===== config.mk =====
export PLATFORM = asap7
export DESIGN_NAME = pipe_ctrl_hazard
export DESIGN_NICKNAME = d
export VERILOG_FILES = /design/src/rtl/pipe_ctrl_hazard.sv
export SDC_FILE = /design/constraint.sdc
export NUM_CORES = 1
export LEC_CHECK = 0
export ABC_AREA = 1
export BUFFER_PORTS_ARGS = -buffer_cell BUFx2_ASAP7_75t_R
export CAP_MARGIN = 20
export CORE_MARGIN = 1.2
export CORE_UTILIZATION = 45
export CORNER = BC
export DETAILED_ROUTE_END_ITERATION = 8
export MAX_ROUTING_LAYER = M5
export PLACE_DENSITY_LB_ADDON = 0.1
export SKIP_CTS_REPAIR_TIMING = 1
export SLEW_MARGIN = 30
export SYNTH_ARGS = -nofsm -noshare
export SYNTH_HDL_FRONTEND = slang
export SYNTH_SLANG_ARGS = --single-unit

===== constraint.sdc =====
# times in ps, capacitances in fF
create_clock -name clk -period 295 [get_ports clk]
set_input_delay 59 -clock clk [delete_from_list [all_inputs] [get_ports clk]]
set_output_delay 59 -clock clk [all_outputs]
set_load 10 [all_outputs]

===== src/rtl/pipe_ctrl_hazard.sv =====
// Main control decode with ID/EX, EX/MEM, MEM/WB control registers; one-edge latency per stage.
// Load-use hazard drives a combinational one-cycle stall (bubble into ID/EX); branch flush beats stall.
module pipe_ctrl_hazard #(
  parameter int REGW      = 5,
  parameter int CNT_W     = 16,
  parameter int HAZARD_EN = 1
) (
  input  logic             clk,
  input  logic             rst,
  input  logic             if_id_valid,
  input  logic [5:0]       opcode,
  input  logic [REGW-1:0]  rs,
  input  logic [REGW-1:0]  rt,
  input  logic             flush,
  output logic             stall,
  output logic             illegal,
  output logic [1:0]       id_ex_wb,
  output logic [2:0]       id_ex_mem,
  output logic [3:0]       id_ex_ex,
  output logic [1:0]       ex_mem_wb,
  output logic [2:0]       ex_mem_mem,
  output logic [1:0]       mem_wb_wb,
  output logic [CNT_W-1:0] stall_count
);

  typedef struct packed {
    logic [1:0] wb;
    logic [2:0] mem;
    logic [3:0] ex;
  } ctrl_t;

  localparam logic [5:0] OP_RTYPE = 6'b000000;
  localparam logic [5:0] OP_LW    = 6'b100011;
  localparam logic [5:0] OP_SW    = 6'b101011;
  localparam logic [5:0] OP_BEQ   = 6'b000100;
  localparam logic [5:0] OP_ADDI  = 6'b001000;

  ctrl_t           dec;
  logic            dec_illegal;
  logic            uses_rt;
  logic            hz;
  ctrl_t           id_ex;
  logic [REGW-1:0] ex_rt;

  always_comb begin
    dec         = '0;
    dec_illegal = 1'b0;
    uses_rt     = 1'b0;
    if (if_id_valid) begin
      unique case (opcode)
        OP_RTYPE: begin dec = '{wb: 2'b10, mem: 3'b000, ex: 4'b1100}; uses_rt = 1'b1; end
        OP_LW:          dec = '{wb: 2'b11, mem: 3'b100, ex: 4'b0001};
        OP_SW:    begin dec = '{wb: 2'b00, mem: 3'b010, ex: 4'b0001}; uses_rt = 1'b1; end
        OP_BEQ:   begin dec = '{wb: 2'b00, mem: 3'b001, ex: 4'b0010}; uses_rt = 1'b1; end
        OP_ADDI:        dec = '{wb: 2'b10, mem: 3'b000, ex: 4'b0001};
        default:        dec_illegal = 1'b1;
      endcase
    end
  end

  // Load in EX whose destination is read by the instruction in ID; r0 never conflicts.
  assign hz = (HAZARD_EN != 0) && if_id_valid && id_ex.mem[2] && (ex_rt != '0) &&
              ((ex_rt == rs) || (uses_rt && (ex_rt == rt)));
  assign stall = hz && !flush && !rst;

  assign id_ex_wb  = id_ex.wb;
  assign id_ex_mem = id_ex.mem;
  assign id_ex_ex  = id_ex.ex;

  always_ff @(posedge clk) begin
    if (rst) begin
      id_ex       <= '0;
      ex_rt       <= '0;
      ex_mem_wb   <= '0;
      ex_mem_mem  <= '0;
      mem_wb_wb   <= '0;
      illegal     <= 1'b0;
      stall_count <= '0;
    end else if (flush) begin
      id_ex      <= '0;
      ex_rt      <= '0;
      ex_mem_wb  <= '0;
      ex_mem_mem <= '0;
      mem_wb_wb  <= ex_mem_wb;
      illegal    <= 1'b0;
    end else if (stall) begin
      id_ex      <= '0;
      ex_rt      <= '0;
      ex_mem_wb  <= id_ex.wb;
      ex_mem_mem <= id_ex.mem;
      mem_wb_wb  <= ex_mem_wb;
      illegal    <= 1'b0;
      if (stall_count != {CNT_W{1'b1}})
        stall_count <= stall_count + {{(CNT_W-1){1'b0}}, 1'b1};
    end else begin
      id_ex      <= dec;
      ex_rt      <= rt;
      ex_mem_wb  <= id_ex.wb;
      ex_mem_mem <= id_ex.mem;
      mem_wb_wb  <= ex_mem_wb;
      illegal    <= dec_illegal;
    end
  end

endmodule


==> results.toml, run 1 <==
[global_routing]
grt_pass1_vias = 1837
grt_usage_pct = 7.21
use_m4_pct = 2.27
grt_max_degree = 14
m2_usage_pct = 11.8
top_usage_layer = "M2"
grt_pass1_wl_um = 777
grtUsagem3_pct = 10.1
overflow = 0

[sta]
finalSetupTns_ps = 0
hold_violations = 0
timing.slew.headroom_pct = 66.6
clock_skew_ps = 3.09
fmax_mhz = 3710
min_period_ps = 270
setup_viol = 0
tightest_slew_ps = 107
timing.final.crit_share_pct = 91.4
finalMaxSlewViolations = 0
rsz0062_at_grt = "false"

[clocking]
clock_path_buffers = 2
cts_made_buffers = 5
cts_max_level = 2
root_buffer = "BUFx2"
clock-sinks = 34
clk_pin_slew_ps = 24
cts_tree = "done"
clk_latency_ps = 38

[power]
p_leak_nw = 21.5
power.density_mw_per_mm2 = 10700
vdd_drop_max_v = 0.00289
power_mw = 0.368

[detailed_routing]
drt_iter0_markers = 6
antenna_left = 0
route.detailed.drc = 0
wl_per_cell_um = 1.40
routed_wl_um = 466
vias_per_cell = 5.34
drtPass1Iterations = 4
num_vias = 1785

[job]
cap_violations = 0

[logic_synthesis]
syn_area_per_cell_um2 = 0.127
yosys_warnings = 1
synth_fa_ha_area_share_pct = 0
synth_nets = 243
syn_area_um2 = 28.2
synthArstFlopShare_pct = 0
yosysSeqAreaShare_pct = 35.1
yosysMostFrequentCell = "DFFHQNx1"
synthTopCellsByCount = "DFFHQNx1 (34), NOR2x1 (33), INVx1 (31)"
synthXorXnorAreaFrac_pct = 10.8
syn_inst = 223
netlist.area_leader.share_pct = 35.1
synth_comb_area_leader = "simple AND/OR/NAND/NOR gates"
ys_types = 25
yosysTopAreaCell = "DFFHQNx1"
ys.flop_type = "DFFHQNx1"
synth_compound_gate_area_share_pct = 10.1
synthTopCellsByArea = "DFFHQNx1 (35%), NOR2x1 (10%), NAND2x1 (8.4%)"
synth-seq-cells = 34
synthSimpleGateAreaFrac_pct = 34.6

[finish]
drive_above_1_share_pct = 38.5
fin_cells = 334
multiInputGateArea_um2 = 15.7
syn2layout_area_growth_pct = 21.4
n_antenna_cell = 0
fillers = 375
design_area_um2 = 34.3
seq_area_um2 = 9.91
nNetsFinal = 297

[hold_path]
worstHoldPathType = "input pin to flop"

[placement]
dp.cells = 326
globalplace.congestion = 0.557
dp_hpwl_um = 388
io_buffers = 53
place_area_um2 = 33.1

[floorplanning]
dieArea_um2 = 106
initial_utilization_pct = 47.7
die_height_um = 10.3
rows = 28
ioPinCount = 54
core_area_um2 = 59.2
die_width_um = 10.3

[worst_setup_path]
crit_required_ps = 236
setup.worst_path.class = "flop to output pin"
path_max_fanout = 10
critPathLaunchType = "flop"
cp-end-kind = "output pin"
cp.arrival_ps = 211

[status]
status = "finished, final reports clean"
[path summary, 6_finish.rpt]
| path | start | to | slack (ps) | depth (start not counted) |
|---|---|---|---|---|
| worst max-delay path | ex_rt[0] | stall | 25 | 7 |
| worst min-delay path | rt[1] | ex_rt[1] | 31 | 2 |
| worst max register to register | stall_count[0] | stall_count[6] | 54 | 9 |
| worst min register to register | ex_mem_wb[1] | mem_wb_wb[1] | 36 | 1 |
[stage by stage]
stage | worst slack, ps | hold WS [ps] | utilization, %
final | 25.4 | 30.7 | 57.9
after global routing | 11.9 | 28.1 | 57.9
after CTS | 22.6 | 29.6 | 57.9
after detailed placement | 36.4 | 36.8 | 55.9
after global placement | 38.6 | 36.6 | 55.9
after floorplan | 64.3 | 35.7 | -
[area by class of cell]
type	count	share of cell area, %
Multi-Input combinational cell	142	45.7
Sequential cell	34	28.9
Timing Repair Buffer	55	11.8
Inverter	39	5.40
Tap cell	56	4.77
Clock buffer	8	3.36
[where the power goes]
group	switching, mW	internal (mW)
Sequential	0.00120	0.174
Clock	0.0627	0.0987
Combinational	0.0165	0.0156
Total	0.0804	0.288
[critical path: stages (launching register included)]
cell      delay [ps]
DFFHQNx1          48
XNOR2x2           25
NOR2x1             8
NAND3x1           15
OAI21x1           14
NAND2x2           24
INVx4              9
BUFx2             26
[cell usage in the layout, fill, tap and decap left out, drive strengths merged]
cell type  netlist  routed
AND5             1       1
OR4              1       1
NAND3            6       6
AOI21           14      14
BUF              8      63
DFFHQN          34      34
INV             39      39
XOR2            11      11
XNOR2            8       8
AND2             8       8
AND4             2       2
NOR3             2       2
NAND2           31      31
AO21             2       2
OAI21            9       9
NOR2            37      37
AND3            10      10
[kinds of logic (layout without fill, tap and decap cells)]
kind of cell	count (synthesis)	after routing
and+or+nand+nor	98	98
buffers and inverters	47	102
DFF	34	34
AOI/OAI and AO/OA	25	25
xor gates and xnor gates	19	19
[registers in the layout (all words and copies together) (netlist names)]
name         cells
stall_count     16
mem_wb_wb        2
ex_rt            5
id_ex_ex         2
illegal          1
ex_mem_mem       2
ex_mem_wb        2
id_ex_wb         2
id_ex_mem        2
[per-layer routing]
| metal | routed length [um] | part of all wire, % |
|---|---|---|
| M4 | 30 | 6.4 |
| M7 | 0 | 0 |
| M2 | 196 | 42 |
| M3 | 207 | 44 |
| M5 | 32 | 6.9 |
| M6 | 0 | 0 |
Power figures use the tool's default switching activity.
==> inputs of run 2 (changes only) <==
--- a/config.mk
+++ b/config.mk
@@ -14,6 +14,7 @@
 export DETAILED_ROUTE_END_ITERATION = 8
 export MAX_ROUTING_LAYER = M5
 export PLACE_DENSITY_LB_ADDON = 0.1
+export RECOVER_POWER = 100
 export SKIP_CTS_REPAIR_TIMING = 1
 export SLEW_MARGIN = 30
 export SYNTH_ARGS = -nofsm -noshare
==> results.toml, run 2 (same netlist as run 1, synthesis figures left out) <==
[sta]
hold_violations = 0
finalSetupTns_ps = 0
rsz0062_at_grt = "false"
clock_skew_ps = 3.15
timing.slew.headroom_pct = 66.7
fmax_mhz = 3700
min_period_ps = 270
tightest_slew_ps = 107
finalMaxSlewViolations = 0
setup_viol = 0
timing.final.crit_share_pct = 91.6

[detailed_routing]
drtPass1Iterations = 4
wl_m2_um = 196
wl_m3_um = 205
drt_iter0_markers = 5
num_vias = 1784
vias_per_cell = 5.34
route.detailed.drc = 0
routed.top_layer = "M5"
antenna_left = 0
routed_wl_um = 466
wl_per_cell_um = 1.40
wl_m4_um = 32

[finish]
final_common_cell = "BUFx2"
n_antenna_cell = 0
mostFrequentLayoutCells = "BUFx2 (59), INVx1 (37), NOR2x1 (36)"
syn2layout_area_growth_pct = 20.5
design_area_um2 = 34.0
nNetsFinal = 297
fin_cells = 334
largest_reg_flops = 16
top_register = "stall_count"
top_regs = "stall_count (16), ex_rt (5)"
fin_util_pct = 57.4
drive_above_1_share_pct = 35.3

[global_routing]
grt_max_degree = 14
grt_pass1_vias = 1837
grt_pass1_wl_um = 777
overflow = 0
grt_usage_pct = 7.21

[worst_setup_path]
critPathLaunchType = "flop"
cp-end-kind = "output pin"
cp.arrival_ps = 211
crit_required_ps = 236
setup.worst_path.class = "flop to output pin"
r2r-start = "stall_count[0]"
ff2ff_path_depth = 9
path_max_fanout = 10
critical_path.startpoint = "ex_rt[0]"

[job]
cap_violations = 0

[placement]
place_area_um2 = 33.1
dp_hpwl_um = 388
dp.cells = 326
io_buffers = 53
globalplace.congestion = 0.557

[status]
status = "finished, final reports clean"

[clocking]
root_buffer = "BUFx2"
cts_tree = "done"
clock_path_buffers = 2
clock-sinks = 34
cts_made_buffers = 5
clk_pin_slew_ps = 24
cts_max_level = 2
clk_latency_ps = 39

[power]
power_mw = 0.368
p_leak_nw = 21.3
power.density_mw_per_mm2 = 10800
vdd_drop_max_v = 0.00289

[hold_path]
hp-start = "rt[1]"
min_path_cells = 2
worstHoldPathType = "input pin to flop"

[floorplanning]
dieArea_um2 = 106
die_width_um = 10.3
ioPinCount = 54
die_height_um = 10.3
core_area_um2 = 59.2
initial_utilization_pct = 47.7
rows = 28
[run 2: changes by cell type in the layout (fill, tap and decap cells not counted)]
cell,change
INVx2,-6
NOR2x2,-3
NOR2x1,+3
BUFx3,-1
BUFx2,+1
INVx1,+6
[run 2: worst max-delay path: stages, from the launching register on]
cell	delay [ps]
DFFHQNx1	48
XNOR2x2	25
NOR2x1	8
NAND3x1	15
OAI21x1	14
NAND2x2	24
INVx4	9
BUFx2	26
[run 2: per-stage QoR]
| step | worst slack (ps) | hold slack (ps) |
|---|---|---|
| floorplan | 64.3 | 35.7 |
| global placement | 38.6 | 36.6 |
| detailed placement | 36.4 | 36.8 |
| CTS | 22.6 | 29.6 |
| global route | 11.9 | 28.1 |
| finish | 24.8 | 30.6 |
[run 2: area by class of cell]
type / instances / area [um^2]
fill: 379 / 25.2
multi-input combinational: 142 / 15.5
sequential: 34 / 9.91
timing repair buffer: 55 / 4.02
inverter: 39 / 1.76
tap: 56 / 1.63
clock buffer: 8 / 1.15
[run 2: worst paths after layout]
path	endpoint	slack (ps)
setup reg to reg	stall_count[6]	39
setup / recovery	stall	25
hold / removal	ex_rt[1]	31
hold reg to reg	mem_wb_wb[1]	36
[run 2: power breakdown]
group | switching (mW) | internal [mW] | leakage, nW
Clock | 0.0629 | 0.0987 | 0.989
Combinational | 0.0162 | 0.0154 | 14.7
Sequential | 0.00120 | 0.174 | 5.60
Total | 0.0804 | 0.288 | 21.3
[run 2: per-layer routing]
metal,track usage [%],up-vias
M5,3.12,0
M6,-,0
M2,11.8,888
M4,2.27,37
M7,-,-
M1,-,781
M3,10.1,78
==> inputs of run 3 (changes only) <==
--- a/config.mk
+++ b/config.mk
@@ -5,16 +5,15 @@
 export SDC_FILE = /design/constraint.sdc
 export NUM_CORES = 1
 export LEC_CHECK = 0
-export ABC_AREA = 1
 export BUFFER_PORTS_ARGS = -buffer_cell BUFx2_ASAP7_75t_R
 export CAP_MARGIN = 20
 export CORE_MARGIN = 1.2
 export CORE_UTILIZATION = 45
 export CORNER = BC
 export DETAILED_ROUTE_END_ITERATION = 8
+export GPL_TIMING_DRIVEN = 0
 export MAX_ROUTING_LAYER = M5
 export PLACE_DENSITY_LB_ADDON = 0.1
-export RECOVER_POWER = 100
 export SKIP_CTS_REPAIR_TIMING = 1
 export SLEW_MARGIN = 30
 export SYNTH_ARGS = -nofsm -noshare
==> results.toml, run 3 <==
[status]
status = "finished, final reports clean"

[placement]
place_area_um2 = 29.7
preCtsSetupSlack_ps = 23.1
globalplace.congestion = 0.561
dp_hpwl_um = 357
io_buffers = 52
dp.cells = 293

[logic_synthesis]
synth_fa_ha_area_share_pct = 0
syn_inst = 189
synth_comb_area_leader = "simple AND/OR/NAND/NOR gates"
synthXorXnorAreaFrac_pct = 10.6
synthTopCellsByCount = "INVx1 (39), DFFHQNx1 (34), AND2x2 (14)"
synth_nets = 209
syn_area_um2 = 24.4
ys.flop_type = "DFFHQNx1"
yosys_warnings = 1
yosysTopAreaCell = "DFFHQNx1"
synthTopCellsByArea = "DFFHQNx1 (41%), XNOR2x2 (8.5%), INVx1 (7.0%)"
synthSimpleGateAreaFrac_pct = 27.4
syn_area_per_cell_um2 = 0.129
netlist.area_leader.share_pct = 40.6
synth-seq-cells = 34
yosysMostFrequentCell = "INVx1"
ys_types = 31
yosysSeqAreaShare_pct = 40.6
synth_compound_gate_area_share_pct = 10.6
synthArstFlopShare_pct = 0

[detailed_routing]
wl_per_cell_um = 1.43
routed_wl_um = 430
wl_m2_um = 185
route.detailed.drc = 0
antenna_left = 0
vias_per_cell = 5.55
drtPass1Iterations = 4
wl_m3_um = 175
num_vias = 1666
drt_iter0_markers = 7
wl_m4_um = 37

[floorplanning]
die_width_um = 9.76
ioPinCount = 54
dieArea_um2 = 95.3
die_height_um = 9.76
core_area_um2 = 51.2
rows = 26
initial_utilization_pct = 47.7

[clocking]
clock-sinks = 34
cts_made_buffers = 5
clk_latency_ps = 37
cts_tree = "done"
clk_pin_slew_ps = 24
clock_path_buffers = 2
cts_max_level = 2
root_buffer = "BUFx2"

[worst_setup_path]
cp_cell_sequence = "XNOR2x2, OR4x1, OA33x2, OR2x2, INVx1, BUFx3"
cp.arrival_ps = 223
path_delay_family = "flip-flops"
path_max_fanout = 3
cp-end-kind = "output pin"
critPathLaunchType = "flop"
crit_required_ps = 236
max_stage_delay_ps = 48
setup.worst_path.class = "flop to output pin"
crit_slowest_cell = "DFFHQNx1"
crit_buf_inv = 2

[sta]
fin_ws_ps = 13.4
hold_violations = 0
timing.final.crit_share_pct = 95.5
clock_skew_ps = 2.75
finalMaxSlewViolations = 0
tightest_slew_ps = 39.1
finalSetupTns_ps = 0
fmax_mhz = 3550
setup_viol = 0
hold_slack_ps = 25.1
min_period_ps = 282
timing.slew.headroom_pct = 87.8
rsz0062_at_grt = "false"

[finish]
fin_util_pct = 59.7
syn2layout_area_growth_pct = 25.2
mostFrequentLayoutCells = "BUFx2 (61), INVx1 (39), DFFHQNx1 (34)"
fin_cells = 300
top_regs = "stall_count (16), ex_rt (5)"
top_register = "stall_count"
nNetsFinal = 268
largest_reg_flops = 16
final_common_cell = "BUFx2"
n_antenna_cell = 0
drive_above_1_share_pct = 45.2
design_area_um2 = 30.5

[power]
p_leak_nw = 19.6
intPower_mw = 0.259
p_comb_share_pct = 9.1
power_switching_mw = 0.0724
clkPwrFrac_pct = 38.1
power_frac_seq_pct = 52.8
power.density_mw_per_mm2 = 10800
switching_share_pct = 21.9
vdd_drop_max_v = 0.00367
power_mw = 0.331

[global_routing]
grt_pass1_vias = 1625
use_m4_pct = 2.93
top_usage_layer = "M2"
m2_usage_pct = 13.3
overflow = 0
grt_max_degree = 11
grtUsagem3_pct = 9.47
grt_pass1_wl_um = 729
grt_usage_pct = 7.58

[hold_path]
worstHoldPathType = "input pin to flop"

[job]
cap_violations = 0
-- run 3: changes by cell type after synthesis, moves of 6 or more --
cell	previous run	this run
INVx2	7	0
OR4x1	1	9
XOR2x2	11	1
AOI21x1	14	2
OR3x1	0	12
INVx1	31	39
OR2x2	0	6
NAND2x1	27	1
NOR2x1	33	10
AND2x2	7	14
-- run 3: final timing paths --
| check | start | to | slack (ps) | cells after the start |
|---|---|---|---|---|
| min reg2reg | ex_mem_wb[1] | mem_wb_wb[1] | 33 | 1 |
| max | ex_rt[3] | stall | 13 | 6 |
| max reg2reg | ex_rt[3] | stall_count[5] | 57 | 7 |
| min | rst | stall_count[4] | 25 | 2 |
-- run 3: routing by layer --
layer	vias up	part of all wire (%)
M6	0	0
M7	-	0
M1	722	-
M3	93	41
M5	0	7.2
M2	816	43
M4	35	8.6
-- run 3: logic make-up (layout without fill, tap and decap cells) --
family          count (synthesis)  after routing
compound gates                 21             21
xor+xnor                       16             16
buf+inv                        48            107
flops                          34             34
simple gates                   70             70
-- run 3: final cells by class --
class | count | area [um^2]
Clock buffer | 7 | 0.831
Sequential cell | 34 | 9.91
Timing Repair Buffer | 52 | 3.81
Inverter | 39 | 1.71
Fill cell | 290 | 20.6
Tap cell | 52 | 1.52
Buffer | 9 | 0.889
Multi-Input combinational cell | 107 | 11.9
-- run 3: power groups by stage --
stage | clock network (mW) | logic [mW] | registers, mW
3_5_place_dp | 0 | 0.0303 | 0.182
2_1_floorplan | 0 | 0.0207 | 0.182
4_1_cts | 0.128 | 0.0303 | 0.175
6_report | 0.126 | 0.0302 | 0.175
5_1_grt | 0.135 | 0.0317 | 0.175
3_3_place_gp | 0 | 0.0302 | 0.182
